This run uses the IHP SG13G2 PDK with a modified .lib file. The gates' delay, capacitance and power values were changed, so the results differ from those of the original IHP SG13G2. The other PDK files (.lef, .gds, wire RC) are unchanged.

--- src/rtl/rvb_clmul_arbiter_pkg.sv ---
// Shared bitmanip definitions: arbiter FSM encoding, op select values and
// the default watchdog limit.
package rvb_clmul_arbiter_pkg;

   typedef enum logic [1:0] {
      ST_IDLE  = 2'd0,
      ST_ISSUE = 2'd1,
      ST_WAIT  = 2'd2,
      ST_RESP  = 2'd3
   } arb_state_t;

   localparam logic OP_CLMUL  = 1'b0;
   localparam logic OP_CLMULH = 1'b1;

   localparam int DEFAULT_TIMEOUT = 15;

endpackage

--- src/rtl/rvb_rr_pick.sv ---
// Combinational round-robin picker: the first set request bit searching
// upward from ptr+1 (wrapping) wins; returns a one-hot grant and its index.
module rvb_rr_pick #(
   parameter int N  = 2,
   localparam int IW = (N > 1) ? $clog2(N) : 1
) (
   input  logic [N-1:0]  req,
   input  logic [IW-1:0] ptr,
   output logic [N-1:0]  grant,
   output logic [IW-1:0] grant_idx,
   output logic          any
);

   logic [IW-1:0] idx;

   // NOTE: every combinational output gets a default before the search so
   // no path through the loop leaves a value unassigned (no latch).
   always_comb begin
      grant     = '0;
      grant_idx = '0;
      any       = 1'b0;
      idx       = '0;
      for (int k = 1; k <= N; k++) begin
         idx = IW'((int'(ptr) + k) % N);
         if (!any && req[idx]) begin
            any        = 1'b1;
            grant[idx] = 1'b1;
            grant_idx  = idx;
         end
      end
   end

endmodule

--- src/rtl/rvb_clmul_arbiter.sv ---
// Round-robin arbiter sharing one multi-cycle carry-less multiplier between
// NUM_REQ requesters, with a hang watchdog and a completed-op counter.
module rvb_clmul_arbiter
   import rvb_clmul_arbiter_pkg::*;
#(
   parameter int NUM_REQ = 2,
   parameter int TIMEOUT = DEFAULT_TIMEOUT
) (
   input  logic                  clock,
   input  logic                  reset,
   input  logic [NUM_REQ-1:0]    req_valid,
   output logic [NUM_REQ-1:0]    req_ready,
   input  logic [32*NUM_REQ-1:0] req_rs1,
   input  logic [32*NUM_REQ-1:0] req_rs2,
   input  logic [NUM_REQ-1:0]    req_h,
   output logic [NUM_REQ-1:0]    resp_valid,
   input  logic [NUM_REQ-1:0]    resp_ready,
   output logic [31:0]           resp_rd,
   output logic                  resp_err,
   input  logic                  u_din_ready,
   output logic [31:0]           u_rs1,
   output logic [31:0]           u_rs2,
   output logic                  u_op_clmul,
   output logic                  u_op_clmulh,
   input  logic                  u_dout_valid,
   input  logic [31:0]           u_dout_rd,
   output logic                  err_timeout,
   output logic [31:0]           ops_done
);

   localparam int IDX_W = $clog2(NUM_REQ);
   localparam int WD_W  = $clog2(TIMEOUT + 1);

   arb_state_t         state, state_nxt;
   logic [IDX_W-1:0]   rr_q, grant_q;
   logic [31:0]        rs1_q, rs2_q, result_q, ops_q;
   logic               h_q, err_q, err_timeout_q;
   logic [WD_W-1:0]    wd_q;
   logic               wd_expired;

   logic [NUM_REQ-1:0] pick_oh;
   logic [IDX_W-1:0]   pick_idx;
   logic               pick_any;

   logic [31:0]        rs1_arr [NUM_REQ];
   logic [31:0]        rs2_arr [NUM_REQ];

   for (genvar i = 0; i < NUM_REQ; i++) begin : g_unpack
      assign rs1_arr[i] = req_rs1[32*i +: 32];
      assign rs2_arr[i] = req_rs2[32*i +: 32];
   end

   rvb_rr_pick #(.N(NUM_REQ)) u_pick (
      .req       (req_valid),
      .ptr       (rr_q),
      .grant     (pick_oh),
      .grant_idx (pick_idx),
      .any       (pick_any)
   );

   // The watchdog fires on the TIMEOUT-th WAIT cycle; a same-cycle unit result wins.
   assign wd_expired = (wd_q == WD_W'(TIMEOUT - 1));

   always_comb begin
      state_nxt   = state;
      req_ready   = '0;
      resp_valid  = '0;
      u_op_clmul  = 1'b0;
      u_op_clmulh = 1'b0;
      case (state)
         ST_IDLE: begin
            if (pick_any) begin
               req_ready = pick_oh;
               state_nxt = ST_ISSUE;
            end
         end
         ST_ISSUE: begin
            u_op_clmulh = (h_q == OP_CLMULH);
            u_op_clmul  = (h_q == OP_CLMUL);
            if (u_din_ready) state_nxt = ST_WAIT;
         end
         ST_WAIT: begin
            if (u_dout_valid || wd_expired) state_nxt = ST_RESP;
         end
         ST_RESP: begin
            resp_valid[grant_q] = 1'b1;
            if (resp_ready[grant_q]) state_nxt = ST_IDLE;
         end
         default: state_nxt = ST_IDLE;
      endcase
   end

   // NOTE: all state is updated with non-blocking assignments so every
   // register samples pre-edge values regardless of statement order.
   always_ff @(posedge clock or negedge reset) begin
      if (!reset) begin
         state         <= ST_IDLE;
         rr_q          <= '0;
         grant_q       <= '0;
         rs1_q         <= '0;
         rs2_q         <= '0;
         h_q           <= OP_CLMUL;
         result_q      <= '0;
         err_q         <= 1'b0;
         err_timeout_q <= 1'b0;
         ops_q         <= '0;
         wd_q          <= '0;
      end else begin
         state <= state_nxt;
         case (state)
            ST_IDLE: begin
               if (pick_any) begin
                  rs1_q   <= rs1_arr[pick_idx];
                  rs2_q   <= rs2_arr[pick_idx];
                  h_q     <= req_h[pick_idx];
                  grant_q <= pick_idx;
               end
            end
            ST_ISSUE: begin
               if (u_din_ready) wd_q <= '0;
            end
            ST_WAIT: begin
               wd_q <= wd_q + 1'b1;
               if (u_dout_valid) begin
                  result_q <= u_dout_rd;
                  err_q    <= 1'b0;
               end else if (wd_expired) begin
                  result_q      <= '0;
                  err_q         <= 1'b1;
                  err_timeout_q <= 1'b1;
               end
            end
            ST_RESP: begin
               if (resp_ready[grant_q]) begin
                  ops_q <= ops_q + 32'd1;
                  rr_q  <= grant_q;
               end
            end
            default: ;
         endcase
      end
   end

   assign resp_rd     = result_q;
   assign resp_err    = (state == ST_RESP) && err_q;
   assign u_rs1       = rs1_q;
   assign u_rs2       = rs2_q;
   assign err_timeout = err_timeout_q;
   assign ops_done    = ops_q;

endmodule
--- config.mk ---
export PLATFORM = ihp-sg13g2
export DESIGN_NAME = rvb_clmul_arbiter
export DESIGN_NICKNAME = d
export VERILOG_FILES = /design/src/rtl/rvb_clmul_arbiter_pkg.sv /design/src/rtl/rvb_rr_pick.sv /design/src/rtl/rvb_clmul_arbiter.sv
export SDC_FILE = /design/constraint.sdc
export NUM_CORES = 1
export LEC_CHECK = 0
export BUFFER_PORTS_ARGS = -buffer_cell sg13g2_buf_2
export CORE_MARGIN = 20
export CORE_UTILIZATION = 49
export DETAILED_ROUTE_END_ITERATION = 8
export LIB_FILES = /design/modified/sg13g2_stdcell_typ_1p20V_25C.lib
export PLACE_DENSITY = 0.83
export SLEW_MARGIN = 40
export SYNTH_ARGS = -nofsm -noshare
export SYNTH_HDL_FRONTEND = slang
export SYNTH_SLANG_ARGS = --single-unit
--- constraint.sdc ---
create_clock -name clock -period 1.57 [get_ports clock]
set_input_delay 0.2355 -clock clock [delete_from_list [all_inputs] [get_ports clock]]
set_output_delay 0.2355 -clock clock [all_outputs]
set_load 0.01 [all_outputs]
--- ihp-sg13g2_excerpts/config.mk ---
# Some lines of ihp-sg13g2/config.mk
# The design's config.mk overrides what is set with ?=.
export DONT_USE_CELLS += \
sg13g2_lgcp_1 \
sg13g2_sighold \
sg13g2_slgcp_1 \
sg13g2_dfrbp_2
export CORE_MARGIN ?= 17.5
export PLACE_DENSITY ?= 0.65
export MIN_ROUTING_LAYER    ?= Metal2
export MAX_ROUTING_LAYER    ?= Metal5
--- ihp-sg13g2_excerpts/tech.lef ---
# Some lines of ihp-sg13g2/lef/sg13g2_tech.lef
LAYER Metal2
  TYPE ROUTING ;
  DIRECTION VERTICAL ;
  PITCH 0.48 ;
  WIDTH 0.20 ;
END Metal2
LAYER Metal3
  TYPE ROUTING ;
  DIRECTION HORIZONTAL ;
  PITCH 0.42 ;
  WIDTH 0.20 ;
END Metal3
LAYER Metal4
  TYPE ROUTING ;
  DIRECTION VERTICAL ;
  PITCH 0.48 ;
  WIDTH 0.20 ;
END Metal4
LAYER Metal5
  TYPE ROUTING ;
  DIRECTION HORIZONTAL ;
  PITCH 0.42 ;
  WIDTH 0.20 ;
END Metal5
# Some lines of ihp-sg13g2/lef/sg13g2_stdcell.lef
SITE CoreSite
  CLASS CORE ;
  SIZE 0.48 BY 3.78 ;
END CoreSite
--- ihp-sg13g2_excerpts/setRC.tcl ---
# Some lines of ihp-sg13g2/setRC.tcl
# Resistance in kohm and capacitance in pF, per um of wire. Final timing uses extracted values instead.
set_layer_rc -layer Metal2 -resistance 2.53519E-03 -capacitance 1.69121E-04
set_layer_rc -layer Metal3 -resistance 1.54329E-03 -capacitance 1.82832E-04
set_layer_rc -layer Metal4 -resistance 6.31424E-04 -capacitance 1.66454E-04
set_layer_rc -layer Metal5 -resistance 6.84051E-04 -capacitance 8.57431E-05
set_wire_rc -signal -resistance 2.07259E-03 -capacitance 1.73072E-04
set_wire_rc -clock -resistance 2.48603E-03 -capacitance 1.44812E-04
--- ihp-sg13g2_excerpts/modified/cells.lib ---
/* modified .lib: these are not the original PDK's values */
/* Excerpt of the modified library that the flow read. Cells: for some kinds of gate, the type with
   the most total area after synthesis of run 1. Some cells of the worst setup path after synthesis
   of run 1 are included. Delay tables are given for some arcs of that path, cut to the rows and
   columns near its slews and loads. Of an arc's conditions, only those that set its delay on the
   path are kept. The other tables are samples, cut to their first index points. Everything else is
   left out. */
/* /design/modified/sg13g2_stdcell_typ_1p20V_25C.lib (modified) */
library (sg13g2_stdcell_typ_1p20V_25C) {
  delay_model : table_lookup;
  capacitive_load_unit (1,pf);
  leakage_power_unit : "1pW";
  time_unit : "1ns";
  voltage_unit : "1V";
  nom_voltage : 1.2;
  power_lut_template (POWER_7x7ds1) {
    variable_1 : input_transition_time;
    variable_2 : total_output_net_capacitance;
  }
  lu_table_template (TIMING_DELAY_7x7ds1) {
    variable_1 : input_net_transition;
    variable_2 : total_output_net_capacitance;
  }
  power_lut_template (passive_POWER_7x1ds1) {
    variable_1 : input_transition_time;
  }
  cell (sg13g2_a21oi_1) {
    area : 9.072;
    cell_leakage_power : 81.2787;
    pin (Y) {
      direction : "output";
      function : "!((A1*A2)+B1)";
      timing () {
        related_pin : "A1";
        timing_sense : negative_unate;
        timing_type : combinational;
        cell_rise (TIMING_DELAY_7x7ds1) {
          index_1 ("0.0186, 0.0966, 0.174");
          index_2 ("0.001, 0.0234, 0.039");
          values ( \
            "0.0394046, 0.150111, 0.225738", \
            "0.0610242, 0.177376, 0.25336", \
            "0.0728587, 0.2003, 0.27725" \
          );
        }
      }
      internal_power () {
        related_pin : "B1";
        rise_power (POWER_7x7ds1) {
          index_1 ("0.0186, 0.0966, 0.174");
          index_2 ("0.001, 0.0234, 0.039");
          values ( \
            "0.00332922, 0.00399347, 0.00393219", \
            "0.00324097, 0.00362402, 0.00369532", \
            "0.00346959, 0.00351037, 0.00359871" \
          );
        }
      }
    }
    pin (A1) {
      direction : "input";
      capacitance : 0.00259197;
    }
    pin (A2) {
      direction : "input";
      capacitance : 0.00262256;
    }
    pin (B1) {
      direction : "input";
      capacitance : 0.00247533;
    }
  }
  cell (sg13g2_and2_1) {
    area : 9.072;
    cell_leakage_power : 97.7031;
    pin (X) {
      direction : "output";
      function : "(A*B)";
    }
    pin (A) {
      direction : "input";
      capacitance : 0.00279682;
    }
    pin (B) {
      direction : "input";
      capacitance : 0.00278973;
    }
  }
  cell (sg13g2_and4_1) {
    area : 14.5152;
    pin (X) {
      direction : "output";
      function : "(A*B*C*D)";
      timing () {
        related_pin : "C";
        timing_sense : positive_unate;
        timing_type : combinational;
        cell_rise (TIMING_DELAY_7x7ds1) {
          index_1 ("0.0966, 0.174");
          index_2 ("0.001, 0.0234");
          values ( \
            "0.150866, 0.22769", \
            "0.170716, 0.248596" \
          );
        }
      }
    }
    pin (A) {
      direction : "input";
      capacitance : 0.00260675;
    }
    pin (B) {
      direction : "input";
      capacitance : 0.00274537;
    }
    pin (C) {
      direction : "input";
      capacitance : 0.00274031;
    }
    pin (D) {
      direction : "input";
      capacitance : 0.00274907;
    }
  }
  cell (sg13g2_buf_1) {
    area : 7.2576;
    cell_leakage_power : 49.6426;
    pin (X) {
      direction : "output";
      function : "A";
    }
    pin (A) {
      direction : "input";
      capacitance : 0.00251236;
    }
  }
  cell (sg13g2_buf_8) {
    area : 23.5872;
    pin (X) {
      direction : "output";
      function : "A";
      timing () {
        related_pin : "A";
        timing_sense : positive_unate;
        timing_type : combinational;
        cell_rise (TIMING_DELAY_7x7ds1) {
          index_1 ("0.0966, 0.174, 0.3294");
          index_2 ("0.001, 0.1872");
          values ( \
            "0.101173, 0.181111", \
            "0.127738, 0.209796", \
            "0.166152, 0.25303" \
          );
        }
      }
    }
    pin (A) {
      direction : "input";
      capacitance : 0.00950802;
    }
  }
  cell (sg13g2_dfrbpq_1) {
    area : 48.9888;
    cell_leakage_power : 178.681;
    pin (Q) {
      direction : "output";
      function : "IQ";
      timing () {
        related_pin : "CLK";
        timing_sense : non_unate;
        timing_type : rising_edge;
        cell_rise (TIMING_DELAY_7x7ds1) {
          index_1 ("0.0186, 0.0966");
          index_2 ("0.0234, 0.039");
          values ( \
            "0.294669, 0.35228", \
            "0.345404, 0.403168" \
          );
        }
      }
    }
    pin (CLK) {
      direction : "input";
      capacitance : 0.00221574;
      internal_power () {
        rise_power (passive_POWER_7x1ds1) {
          index_1 ("0.0186, 0.0966");
          values ( \
            "0.0148027, 0.0142851" \
          );
        }
      }
    }
    pin (D) {
      direction : "input";
      capacitance : 0.0011357;
    }
    pin (RESET_B) {
      direction : "input";
      capacitance : 0.00406933;
    }
    ff (IQ,IQN) {
      clear : "RESET_B'";
      clocked_on : "CLK";
      next_state : "D";
    }
  }
  cell (sg13g2_inv_1) {
    area : 5.4432;
    cell_leakage_power : 37.8019;
    pin (Y) {
      direction : "output";
      function : "!(A)";
      timing () {
        related_pin : "A";
        timing_sense : negative_unate;
        timing_type : combinational;
        cell_rise (TIMING_DELAY_7x7ds1) {
          index_1 ("0.0186, 0.0966");
          index_2 ("0.001, 0.0234, 0.039");
          values ( \
            "0.0191252, 0.0789541, 0.119167", \
            "0.0370451, 0.118462, 0.160278" \
          );
        }
      }
    }
    pin (A) {
      direction : "input";
      capacitance : 0.00295347;
    }
  }
  cell (sg13g2_mux4_1) {
    area : 38.1024;
    cell_leakage_power : 218.538;
    pin (X) {
      direction : "output";
      function : "(A0*(!S0*!S1))+(A1*(S0*!S1))+(A2*(!S0*S1))+(A3*(S0*S1))";
      timing () {
        related_pin : "A0";
        timing_sense : positive_unate;
        timing_type : combinational;
        cell_rise (TIMING_DELAY_7x7ds1) {
          index_1 ("0.0186, 0.0966");
          index_2 ("0.001, 0.0234");
          values ( \
            "0.163617, 0.258438", \
            "0.202831, 0.297813" \
          );
        }
      }
    }
    pin (A0) {
      direction : "input";
      capacitance : 0.00269893;
    }
    pin (A1) {
      direction : "input";
      capacitance : 0.00267695;
    }
    pin (A2) {
      direction : "input";
      capacitance : 0.00269762;
    }
    pin (A3) {
      direction : "input";
      capacitance : 0.00275753;
    }
    pin (S0) {
      direction : "input";
      capacitance : 0.00800132;
    }
    pin (S1) {
      direction : "input";
      capacitance : 0.00486751;
    }
  }
  cell (sg13g2_nand2_1) {
    area : 7.2576;
    cell_leakage_power : 61.7467;
    pin (Y) {
      direction : "output";
      function : "!(A*B)";
    }
    pin (A) {
      direction : "input";
      capacitance : 0.00279935;
    }
    pin (B) {
      direction : "input";
      capacitance : 0.00288878;
    }
  }
  cell (sg13g2_nand4_1) {
    area : 10.8864;
    pin (Y) {
      direction : "output";
      function : "!(A*B*C*D)";
      timing () {
        related_pin : "D";
        timing_sense : negative_unate;
        timing_type : combinational;
        cell_fall (TIMING_DELAY_7x7ds1) {
          index_1 ("0.0186, 0.0966");
          index_2 ("0.001, 0.0234, 0.039");
          values ( \
            "0.0788085, 0.247845, 0.364267", \
            "0.103354, 0.275486, 0.39225" \
          );
        }
      }
    }
    pin (A) {
      direction : "input";
      capacitance : 0.0027849;
    }
    pin (B) {
      direction : "input";
      capacitance : 0.00292003;
    }
    pin (C) {
      direction : "input";
      capacitance : 0.0029382;
    }
    pin (D) {
      direction : "input";
      capacitance : 0.00290936;
    }
  }
  cell (sg13g2_nor2b_1) {
    area : 9.072;
    cell_leakage_power : 54.7084;
    pin (Y) {
      direction : "output";
      function : "!(A+!B_N)";
      internal_power () {
        related_pin : "B_N";
        rise_power (POWER_7x7ds1) {
          index_1 ("0.0186, 0.0966, 0.174");
          index_2 ("0.001, 0.0234");
          values ( \
            "0.00510803, 0.00530384", \
            "0.0049914, 0.00524203", \
            "0.00495235, 0.00518256" \
          );
        }
      }
    }
    pin (A) {
      direction : "input";
      capacitance : 0.00295271;
    }
    pin (B_N) {
      direction : "input";
      capacitance : 0.00228859;
    }
  }
  cell (sg13g2_nor4_2) {
    area : 21.7728;
    pin (Y) {
      direction : "output";
      function : "!(A+B+C+D)";
      timing () {
        related_pin : "B";
        timing_sense : negative_unate;
        timing_type : combinational;
        cell_rise (TIMING_DELAY_7x7ds1) {
          index_1 ("0.174, 0.3294, 0.6408");
          index_2 ("0.001, 0.0468");
          values ( \
            "0.182389, 0.527845", \
            "0.210373, 0.577371", \
            "0.244138, 0.665488" \
          );
        }
      }
    }
    pin (A) {
      direction : "input";
      capacitance : 0.00581647;
    }
    pin (B) {
      direction : "input";
      capacitance : 0.00577433;
    }
    pin (C) {
      direction : "input";
      capacitance : 0.00572878;
    }
    pin (D) {
      direction : "input";
      capacitance : 0.00558931;
    }
  }
  cell (sg13g2_o21ai_1) {
    area : 9.072;
    cell_leakage_power : 77.2504;
    pin (Y) {
      direction : "output";
      function : "!((A1+A2)*B1)";
      timing () {
        related_pin : "A1";
        timing_sense : negative_unate;
        timing_type : combinational;
        cell_rise (TIMING_DELAY_7x7ds1) {
          index_1 ("0.0186, 0.0966");
          index_2 ("0.001, 0.0234");
          values ( \
            "0.0474575, 0.158775", \
            "0.0676973, 0.181783" \
          );
        }
      }
    }
    pin (A1) {
      direction : "input";
      capacitance : 0.00286582;
    }
    pin (A2) {
      direction : "input";
      capacitance : 0.00283951;
    }
    pin (B1) {
      direction : "input";
      capacitance : 0.00272819;
    }
  }
  cell (sg13g2_xnor2_1) {
    area : 14.5152;
    cell_leakage_power : 118.808;
    pin (Y) {
      direction : "output";
      function : "!(A^B)";
      timing () {
        related_pin : "B";
        timing_sense : positive_unate;
        timing_type : combinational;
        when : "A";
        cell_fall (TIMING_DELAY_7x7ds1) {
          index_1 ("0.0186, 0.0966");
          index_2 ("0.001, 0.0234");
          values ( \
            "0.0791339, 0.179509", \
            "0.114354, 0.217383" \
          );
        }
      }
    }
    pin (A) {
      direction : "input";
      capacitance : 0.00427256;
    }
    pin (B) {
      direction : "input";
      capacitance : 0.00386712;
    }
  }
}
# results with the modified .lib
=== Use of the excerpt's cells after synthesis of run 1 ===
{| class="wikitable"
|+ Instances and area
! cell !! count !! area (um^2)
|-
| dfrbpq_1 || 139 || 6809.4
|-
| a21oi_1 || 141 || 1279.2
|-
| nor2b_1 || 69 || 626.0
|-
| xnor2_1 || 23 || 333.8
|-
| buf_1 || 35 || 254.0
|-
| inv_1 || 43 || 234.1
|-
| nand2_1 || 14 || 101.6
|-
| and2_1 || 10 || 90.7
|-
| nand4_1 || 8 || 87.1
|-
| and4_1 || 5 || 72.6
|-
| buf_8 || 2 || 47.2
|-
| mux4_1 || 1 || 38.1
|-
| o21ai_1 || 3 || 27.2
|-
| nor4_2 || 1 || 21.8
|-
| types not in the excerpt (12) || 152 || 1377.7
|-
| total || 646 || 11400.5
|}

=== Worst setup path after synthesis of run 1, arc by arc ===
No wires, ideal clock.

* Kind: flip-flop to flip-flop
* Launch clock arrival: 0.0000 ns

{| class="wikitable"
|+ Arcs
! cell !! pins !! edge in and out !! slew at the input (ns) !! fanout !! load (pF) !! cell delay (ns) !! arrival at the output (ns)
|-
| dfrbpq_1 || CLK -> Q || rise -> rise || 0.0000 || 6 || 0.0257 || 0.2911 || 0.2911
|-
| and4_1 || C -> X || rise -> rise || 0.1494 || 1 || 0.0030 || 0.1714 || 0.4625
|-
| nand4_1 || D -> Y || rise -> fall || 0.0375 || 4 || 0.0156 || 0.1953 || 0.6578
|-
| nor4_2 || B -> Y || fall -> rise || 0.1997 || 1 || 0.0097 || 0.2531 || 0.9108
|-
| buf_8 || A -> X || rise -> rise || 0.1884 || 10 || 0.0311 || 0.1446 || 1.0555
|-
| nand4_1 || D -> Y || rise -> fall || 0.0395 || 1 || 0.0038 || 0.1070 || 1.1625
|-
| xnor2_1 || B -> Y || fall -> fall || 0.0945 || 1 || 0.0011 || 0.1141 || 1.2765
|}

* Data arrival time: 1.2765 ns
* Data required time: 1.4041 ns
* Path slack: 0.1275 ns

# results with the modified .lib
==> results of run 1 <==
==> report_power, final <==
group / total, mW / internal, mW / switching [mW]
registers: 9.33 / 8.86 / 0.471
clock network: 5.08 / 3.84 / 1.23
logic: 3.86 / 1.98 / 1.88
==> sequential cells by signal (all words and copies together) (netlist names) <==
register	count
err_q	1
err_timeout	1
grant_q	1
h_q	1
ops_done	32
resp_rd	32
rr_q	1
state	2
u_rs1	32
u_rs2	32
wd_q	4
==> Yosys cell counts, drive strengths merged (3+ instances only) <==
cell type | count | area (um2)
xor2 | 9 | 130.6
o21ai | 3 | 27.22
nor2b | 69 | 626.0
a21oi | 141 | 1279
nor3 | 8 | 72.58
a22oi | 32 | 347.2
nand2b | 3 | 27.22
and2 | 10 | 90.72
nand4 | 8 | 87.09
nand3 | 11 | 99.79
inv | 43 | 234.1
nand2 | 14 | 101.6
and4 | 5 | 72.58
nor2 | 78 | 569.7
buf | 42 | 346.6
and3 | 4 | 50.80
dfrbpq | 139 | 6809
xnor2 | 23 | 333.8
==> worst register-to-register path: cells and delay by family, from the launching register on <==
kind | cells | stage delay (ns)
flip-flops | 1 | 0.29
XOR/XNOR | 1 | 0.12
AND/OR/NAND/NOR | 4 | 0.71
buffers and inverters | 1 | 0.19
==> through the flow <==
stage          instance area (um2)  power, mW  instances
6_report                     16530      18.27       1090
5_1_grt                      16530      18.95       1090
4_1_cts                      16510      18.29       1088
3_5_place_dp                 14640      13.16       1011
3_3_place_gp                 14640      13.03       1011
2_1_floorplan                11400      11.07        646
==> layout make-up <==
| type | instances | area (um2) | area share |
|---|---|---|---|
| multi-input cells | 422 | 4021 | 0.2432 |
| clock buffers | 60 | 1584 | 0.09582 |
| inverters | 43 | 235.9 | 0.01427 |
| repair buffers | 426 | 3881 | 0.2348 |
| flip-flops and latches | 139 | 6809 | 0.4119 |
==> cells by family after synthesis <==
logic type	count (synthesis)
XOR/XNOR	32
multiplexers	2
buffers and inverters	85
flip-flops	139
AND/OR/NAND/NOR	211
AO/OA/AOI/OAI	177
==> how the worst min path moves through the flow <==
stage	end	slack [ns]	cells past startpoint
final	u_rs2[11]$_DFFE_PN0P_	0.02	3
after global routing	u_rs1[21]$_DFFE_PN0P_	0.004	3
after CTS	resp_rd[20]$_DFFE_PN0P_	0.001	3
after detailed placement	err_timeout$_DFFE_PN0P_	0.33	2
after global placement	err_timeout$_DFFE_PN0P_	0.32	2
after floorplan	err_timeout$_DFFE_PN0P_	0.31	1
==> routing by layer <==
metal   track usage  routed length, um
Metal2       0.2578              15360
Metal3       0.1815              14350
Metal4    0.0008511                666
Metal5            0                  0
==> placed cells by master (no fill, tap or decap) <==
master	count
buf_4	2
nor2_1	76
inv_2	1
nand2_1	14
a221oi_1	1
a22oi_1	32
nor2b_1	69
buf_8	36
mux2_2	1
mux4_1	1
nor3_1	8
a21oi_1	140
buf_2	315
xor2_1	9
o21ai_1	3
nand3_1	11
nor2_2	2
nand4_1	8
nor4_2	1
dfrbpq_1	139
inv_1	42
buf_16	16
buf_1	100
dlygate4sd3_1	17
and3_1	3
xnor2_1	23
and2_1	10
nand2b_1	3
a21oi_2	1
and4_1	5
and3_2	1
==> timing repair <==
action	4_1_cts	5_1_grt
hold buffers	17	0
endpoints found under the hold margin	17	0
setup buffers	0	2
gates resized for setup	3	1
endpoints found under the setup margin	2	3
pin swaps	0	3
==> metrics.md, run 1 <==
| Metric | Value |
|---|---|
| Depth of the CTS H-tree | `5` |
| Root buffer selected by CTS | `buf_8` |
| Initial Util | `0.5083` |
| Cells on worst reg2reg path | `6` |
| CTS Buf Count | `between 40 and 50` |
| RSZ-0062 raised after global routing | `false` |
| End of the critical path | `resp_valid[1]` |
| WP buf/inv | `3` |
| Area of the die | `about 37,000 um2` |
| Clock buffer depth | `3` |
| Core Footprint | `22,430 um2` |
| Final Net Count | `about 1,300` |
| Max IR drop VDD | `approximately 14 mV` |
| Worst EP arrival | `approximately 1.3 ns` |
| Avg Inst Size Synth | `17.65 um2` |
| Crit path max fanout | `7` |
| Row count | `39` |
| R2R setup slack | `0.13 ns` |
| Failing checks | `max-fanout violations` |
| First-pass GRT wire length | `between 40 and 50 mm` |
| Yosys Warn Count | `1` |
| Mux contribution to synthesized area | `0.005093` |
| WP depth | `5` |
| Vias in the first global route | `approximately 6,300` |
| Top_reg_cell synth | `dfrbpq_1` |
| CP cell instances | `buf_1, inv_2, nor2_2, and2_1, buf_2` |
| XOR/XNOR Fraction of Synth Area | `0.04074` |
| Relative slew slack | `0.9039` |
| Largest net degree at the start of global routing | `17` |
| Setup TNS | `0 ns` |
| Fill count | `about 970` |
| Yosys reg bits | `between 100 and 150` |
| Clock Latency Late Sink | `0.41 ns` |
| Crit-path slowest cell | `dfrbpq_1` |
| Final core utilization | `0.7370` |
| Clock Skews | `about 0.0071 ns` |
| Power Density | `approximately 1100 nW/um2` |
| CP startpoint | `state[0]$_DFFE_PN0P_` |
| Post-route minimum period | `between 1 and 1.5 ns` |
| Status | `finished, violations left` |
| Final ANT Viol Nets | `0` |
| R2r startpoint | `ops_done[16]$_DFFE_PN0P_` |
| CP peak stage delay | `0.25 ns` |
| Antenna cells | `0` |
| Synth cell types | `26` |
| Height of the die | `just under 200 um` |
| GRT Overall Usage | `0.1080` |
| Cell family with most CP delay | `buffers and inverters` |
| CTS tree | `built` |
| Reg clk slew, reported paths | `0.03 ns` |
| Number of max-cap violations | `0` |
| Synth Instances | `around 650` |
| Setup WS pre-CTS | `about 0.1 ns` |
| Fmax | `roughly 0.67 GHz` |
| Simple-gate share of the synthesized area | `0.1596` |
| Hold Crit Start | `req_rs2[43]` |
| Iter 0 DRT Violations | `~340` |
| Worst-Margin Slew | `~0.24 ns` |
| Pins over their fanout limit | `1` |
| Share of layout cells above drive strength 1 | `0.3450` |
| LEAKAGE | `233.2 nW` |
| Routed via count | `between 5,000 and 6,000` |
| DRC | `0` |
| Main combinational cell family by area after synthesis | `simple AND/OR/NAND/NOR gates` |
| Routed length per placed instance | `between 20 and 30 um` |
| Setup Crit Path Kind | `register to output port` |
| Worst Hold Class | `primary input to register` |
| Initial antenna violation count | `0` |
| Hold Fails Final Rpt | `0` |
| GP Congestion | `approximately 0.64` |
| Reg-to-Reg End | `ops_done[25]$_DFFE_PN0P_` |
| CTS sink cnt | `139` |
| Critical Path End Type | `output port` |
| Slack of the critical path | `about 0.075 ns` |
| Seq/Total Area, Yosys | `0.5973` |
| CP startpoint kind | `register` |
| Final cycle utilization of the critical path | `0.9521` |
| Max-slew violations | `0` |
| Setup-failing EPs final | `0` |
| Port bufs | `between 300 and 400` |
| Routed WL | `just over 30 mm` |
| Total iterations of the first detailed-routing run | `4` |
| Die W | `192.5 um` |
| Routed vias/inst | `5.444` |
| Compound-Gate Fraction of Synth Area | `0.1463` |
| Gr ovfl total | `0` |
| Area Growth Syn to Fin | `44.99%` |
| Post-Synthesis Net Count | `approximately 820` |
| Mapped Area | `11,400 um2` |
| Fin Hold WS | `about 0.022 ns` |
| Data required, critical path | `around 1.3 ns` |
| Top Ports | `around 300` |
| Count of inserted tapcells | `0` |
| Detailed Place HPWL | `around 24 mm` |
(Power assumes the default switching activity.)
==> run 2, diff against run 1 <==
--- a/config.mk
+++ b/config.mk
@@ -6,11 +6,13 @@
 export NUM_CORES = 1
 export LEC_CHECK = 0
 export BUFFER_PORTS_ARGS = -buffer_cell sg13g2_buf_2
+export CELL_PAD_IN_SITES_DETAIL_PLACEMENT = 1
+export CELL_PAD_IN_SITES_GLOBAL_PLACEMENT = 2
 export CORE_MARGIN = 20
-export CORE_UTILIZATION = 49
+export CORE_UTILIZATION = 30
 export DETAILED_ROUTE_END_ITERATION = 8
 export LIB_FILES = /design/modified/sg13g2_stdcell_typ_1p20V_25C.lib
-export PLACE_DENSITY = 0.83
+export PLACE_DENSITY_LB_ADDON = 0.1
 export SLEW_MARGIN = 40
 export SYNTH_ARGS = -nofsm -noshare
 export SYNTH_HDL_FRONTEND = slang
# results with the modified .lib
==> run 2 against run 1 <==
  * The flow still finishes with violations (max-fanout violations)
  * Sequential power is essentially flat
  * Non-clock buffer count rose by 31
  * Routed wire length rose by 15%
  * Critical path depth increased by 2
  * Worst setup slack better by 0.038 ns
  * Sequential share of layout area is 1.2 points lower
  * Total power grew 1.0%
  * Clock-buffer cell count did not move
  * Die area increased by 49%
  * Cell area up 3.1%
==> metrics.md, run 2 (synthesized netlist as in run 1, its figures left out) <==
| Metric | Value |
|---|---|
| Final core utilization | `0.4640` |
| Reg clk slew, reported paths | `0.03 ns` |
| CP startpoint | `ops_done[13]$_DFFE_PN0P_` |
| Clock Latency Late Sink | `~0.42 ns` |
| Hold path endpoint | `u_rs2[4]$_DFFE_PN0P_` |
| Post-route minimum period | `between 1 and 1.5 ns` |
| R2R setup slack | `0.11 ns` |
| Final cycle utilization of the critical path | `0.9280` |
| Max IR drop VDD | `between 15 and 20 mV` |
| Total iterations of the first detailed-routing run | `4` |
| Hold Fails Final Rpt | `0` |
| Power Density | `approximately 1100 nW/um2` |
| Initial antenna violation count | `0` |
| Root buffer selected by CTS | `buf_8` |
| Post-layout instance area | `between 15,000 and 20,000 um2` |
| Metal2 usage | `0.2031` |
| Row count | `50` |
| Crit path max fanout | `7` |
| Die W | `approximately 230 um` |
| Data required, critical path | `about 1.8 ns` |
| Gr ovfl total | `0` |
| Cells on worst reg2reg path | `7` |
| Area of the die | `55,200 um2` |
| Initial Util | `0.3103` |
| Setup WS pre-CTS | `approximately 0.024 ns` |
| Failing checks | `max-fanout violations` |
| Routed vias/inst | `roughly 5.4` |
| RSZ-0062 raised after global routing | `false` |
| CP startpoint kind | `register` |
| Clock buffer depth | `3` |
| Worst Hold Class | `primary input to register` |
| Core Footprint | `approximately 37,000 um2` |
| Reg-to-Reg End | `ops_done[31]$_DFFE_PN0P_` |
| CTS sink cnt | `139` |
| Setup-failing EPs final | `0` |
| Area Growth Syn to Fin | `49.54%` |
| Setup Crit Path Kind | `register to register` |
| Height of the die | `235.0 um` |
| Iter 0 DRT Violations | `215` |
| Count of inserted tapcells | `0` |
| Relative slew slack | `0.9149` |
| Hold Crit Start | `req_rs2[36]` |
| Number of max-cap violations | `0` |
| Routed via count | `approximately 6,000` |
| Status | `finished, violations left` |
| CTS Buf Count | `49` |
| Top Ports | `306` |
| Area after DPL | `14,760 um2` |
| Slack of the critical path | `between 0.1 and 0.15 ns` |
| DRC | `0` |
| Detailed Place HPWL | `approximately 29 mm` |
| Critical Path End Type | `register` |
| GR peak layer | `Metal2` |
| Final Net Count | `1,282` |
| Commonest cells after routing, fill and taps aside | `322 x buf_2, 141 x a21oi_1, 138 x dfrbpq_1` |
| GP Congestion | `around 0.61` |
| Most common cell after layout, fill and taps aside | `buf_2` |
| Port bufs | `around 310` |
| Setup TNS | `0 ns` |
| Largest net degree at the start of global routing | `17` |
| Fin Hold WS | `approximately 0.022 ns` |
| Share of layout cells above drive strength 1 | `0.3506` |
| Clock Skews | `between 0.01 and 0.015 ns` |
| Routed WL | `around 35 mm` |
| Worst EP arrival | `1.71 ns` |
| Final ANT Viol Nets | `0` |
| Pins over their fanout limit | `1` |
| Worst Hold Depth | `3` |
| Max-slew violations | `0` |
| Metal4 GRT Util | `0.003339` |
| Worst-Margin Slew | `approximately 0.21 ns` |
| LEAKAGE | `~570 nW` |
| GRT Overall Usage | `0.08309` |
| Routed length per placed instance | `about 31 um` |
| Vias in the first global route | `roughly 6,800` |
| Fmax | `roughly 0.69 GHz` |
| GR Layer Usage Metal3 | `0.1336` |
| Antenna cells | `0` |
| R2r startpoint | `ops_done[13]$_DFFE_PN0P_` |
| First-pass GRT wire length | `51.27 mm` |
| CTS tree | `built` |
| Depth of the CTS H-tree | `5` |
run 2: changes by cell type in the layout (fill, tap and decap cells not counted), sizes merged:
cell / change
buf: +9
dlygate4sd3: +22
run 2: cell type report:
type,instances,area (um2)
timing repair buffer,457,4365
sequential,139,6811
inverter,43,235.9
fill,2484,19690
multi-input combinational,422,4053
clock buffer,60,1584
run 2: timing repair:
action	in CTS	in global routing
pin swaps	0	5
endpoints found under the hold margin	38	1
setup buffers	0	2
hold buffers	38	1
resized for setup	2	10
endpoints found under the setup margin	2	25
run 2: stage by stage:
| stage | instances | power (mW) |
|---|---|---|
| final | 1121 | 18.46 |
| after global placement | 1019 | 13.24 |
| after global routing | 1121 | 19.24 |
| after detailed placement | 1020 | 13.38 |
| after floorplan | 646 | 11.07 |
| after CTS | 1118 | 18.60 |
run 2: worst max-delay path by stage:
stage | endpoint | slack [ns] | cells after the start
after floorplan | ops_done[25]$_DFFE_PN0P_ | 0.13 | 6
after detailed placement | ops_done[31]$_DFFE_PN0P_ | 0.02 | 6
after global placement | ops_done[25]$_DFFE_PN0P_ | 0.07 | 7
final | ops_done[31]$_DFFE_PN0P_ | 0.11 | 7
after CTS | resp_valid[0] | 0.004 | 4
after global routing | req_ready[1] | 0.003 | 5
run 2: critical path: stages (launching register included):
cell and delay, ns:
dfrbpq_1 0.27, and4_1 0.19, nand4_1 0.12, buf_4 0.12, nor4_2 0.19, buf_2 0.18
nand4_1 0.12, xnor2_1 0.12
run 2: metal layers:
metal / share of wire / routed length [um] / up-vias
Metal4: 0.016 / 564 / 0
Metal2: 0.53 / 18430 / 2734
Metal1: - / - / 3241
Metal5: 0 / 0 / -
Metal3: 0.46 / 16070 / 54
run 2: where the power goes:
group | internal [mW] | switching [mW] | total [mW]
registers | 8.86 | 0.472 | 9.33
logic | 2.07 | 1.95 | 4.02
clock network | 3.85 | 1.26 | 5.11
total | 14.8 | 3.68 | 18.5
==> run 3, diff against run 2 <==
==> constraint.sdc (replaced) <==
create_clock -name clock -period 1.57 [get_ports clock]
set_input_delay 0.2355 -clock clock [delete_from_list [all_inputs] [get_ports clock]]
set_output_delay 0.2355 -clock clock [all_outputs]
set_load 0.1 [all_outputs]
# results with the modified .lib
==> run 3 against run 2 <==
  * The run still ends with max-fanout violations unresolved
  * Sequential share of layout area rose by 0.35 points
  * Register-to-register slack got worse by 0.03 ns
  * Sequential cell count unchanged
  * Clock skew shrank 0.0047 ns
  * Clock-buffer cell count grew 1
  * Critical path type unchanged
  * Largest power group unchanged
==> metrics.md, run 3 (synthesized netlist as in run 1, its figures left out) <==
| Metric | Value |
|---|---|
| Clock Skews | `approximately 0.0054 ns` |
| Setup-failing EPs final | `0` |
| Final cycle utilization of the critical path | `0.9488` |
| Hold Crit Start | `req_rs1[35]` |
| Routed wl Metal3 | `~16 mm` |
| Cells on worst reg2reg path | `7` |
| Max IR drop VDD | `approximately 28 mV` |
| Post-layout instance area | `roughly 17,000 um2` |
| Number of max-cap violations | `0` |
| R2R setup slack | `0.08 ns` |
| CP startpoint kind | `register` |
| Clock buffer depth | `3` |
| CTS sink cnt | `139` |
| Routed vias/inst | `between 5 and 6` |
| Height of the die | `approximately 230 um` |
| Iter 0 DRT Violations | `between 200 and 300` |
| Initial Util | `0.3103` |
| Most common cell after layout, fill and taps aside | `buf_2` |
| Reg-to-Reg End | `ops_done[30]$_DFFE_PN0P_` |
| Setup WS pre-CTS | `approximately 0.033 ns` |
| Count of inserted tapcells | `0` |
| Max-slew violations | `0` |
| Relative slew slack | `0.8800` |
| First-pass GRT wire length | `approximately 50 mm` |
| Data required, critical path | `about 1.8 ns` |
| Top Ports | `roughly 310` |
| Slack of the critical path | `approximately 0.080 ns` |
| Clock Latency Late Sink | `between 0.4 and 0.5 ns` |
| Worst-Margin Slew | `0.3008 ns` |
| Pins over their fanout limit | `1` |
| Row count | `50` |
| Overall power | `roughly 23 mW` |
| Core Footprint | `roughly 37,000 um2` |
| Hold path endpoint | `u_rs1[3]$_DFFE_PN0P_` |
| Metal2 Routed Length | `18.06 mm` |
| Hold Fails Final Rpt | `0` |
| Crit path max fanout | `7` |
| Largest net degree at the start of global routing | `17` |
| Area after DPL | `between 10,000 and 15,000 um2` |
| Die W | `235.0 um` |
| Worst Hold Class | `primary input to register` |
| Share of layout cells above drive strength 1 | `0.3658` |
| CTS Buf Count | `49` |
| Setup Crit Path Kind | `register to register` |
| Commonest cells after routing, fill and taps aside | `308 x buf_2, 141 x a21oi_1, 117 x dfrbpq_1` |
| Worst Hold Depth | `3` |
| Depth of the CTS H-tree | `5` |
| Failing checks | `max-fanout violations` |
| Antenna cells | `0` |
| Post-route minimum period | `about 1.5 ns` |
| Critical Path End Type | `register` |
| Area Growth Syn to Fin | `49.06%` |
| CTS tree | `built` |
| Final Net Count | `1,270` |
| Vias in the first global route | `around 6,700` |
| Status | `finished, violations left` |
| DRC | `0` |
| Gr ovfl total | `0` |
| LEAKAGE | `572.9 nW` |
| Area of the die | `between 50,000 and 60,000 um2` |
| Power Density | `roughly 1300 nW/um2` |
| R2r startpoint | `ops_done[11]$_DFFE_PN0P_` |
| Final ANT Viol Nets | `0` |
| Total iterations of the first detailed-routing run | `4` |
| Port bufs | `roughly 300` |
| Routed via count | `around 6,000` |
| Initial antenna violation count | `0` |
| GP Congestion | `approximately 0.6` |
| Fmax | `about 0.67 GHz` |
| Worst EP arrival | `1.75 ns` |
| GRT Overall Usage | `0.08139` |
| Detailed Place HPWL | `~28 mm` |
| Routed length on Metal4 | `168 um` |
| Root buffer selected by CTS | `buf_8` |
| Reg clk slew, reported paths | `roughly 0.030 ns` |
| Routed WL | `approximately 35 mm` |
| Routed length per placed instance | `about 31 um` |
==> run 3: where the power goes <==
group	internal (mW)	switching, mW
Clock	3.85	1.27
Combinational	2.16	5.96
Sequential	8.89	0.508
Total	14.9	7.73
==> run 3: per-layer routing <==
metal,up-vias,global-route usage,part of all wire
Metal3,34,0.1375,0.47
Metal5,-,0,0
Metal4,0,0.0005566,0.0049
Metal1,3203,-,-
Metal2,2735,0.1932,0.52
==> run 3: how the worst max path moves through the flow <==
| stage | startpoint | end | slack (ns) |
|---|---|---|---|
| final | ops_done[11]$_DFFE_PN0P_ | ops_done[30]$_DFFE_PN0P_ | 0.08 |
| after global routing | ops_done[11]$_DFFE_PN0P_ | ops_done[21]$_DFFE_PN0P_ | -0.02 |
| after CTS | state[1]$_DFFE_PN0P_ | resp_valid[1] | -0.002 |
| after detailed placement | state[1]$_DFFE_PN0P_ | resp_rd[27]$_DFFE_PN0P_ | 0.03 |
| after global placement | ops_done[11]$_DFFE_PN0P_ | ops_done[24]$_DFFE_PN0P_ | 0.07 |
| after floorplan | state[1]$_DFFE_PN0P_ | resp_err | -0.26 |
==> run 3: stage by stage <==
stage	setup TNS, ns	instances	hold WS (ns)	utilization
floorplan	-0.9244	646	0.3137	-
global placement	0	1010	0.3396	0.4008
detailed placement	0	1011	0.3447	0.4010
CTS	-0.002217	1104	0.002241	0.4601
global route	-0.03490	1110	0.001472	0.4626
finish	0	1110	0.02475	0.4626
==> run 3: final cells by class <==
class	instances	area, um2
inverter	43	241.3
clock buffer	61	1591
timing repair buffer	445	4269
multi-input combinational	422	4044
sequential	139	6849
fill	2513	19750
==> run 3: repair_timing <==
action / CTS / global route
hold buffers: 32 / 1
pin swaps: 0 / 2
endpoints found under the hold margin: 32 / 1
gates cloned: 0 / 0
setup buffers: 0 / 5
setup endpoints to repair: 5 / 27
gates resized for setup: 12 / 7
==> run 3: worst max-delay path, cell delays in order, from the launching register on <==
cell and delay, ns:
dfrbpq_2 0.26, and4_1 0.16, nand4_1 0.22, nor4_2 0.18, buf_2 0.18, buf_1 0.10
nand4_1 0.12, xnor2_1 0.12
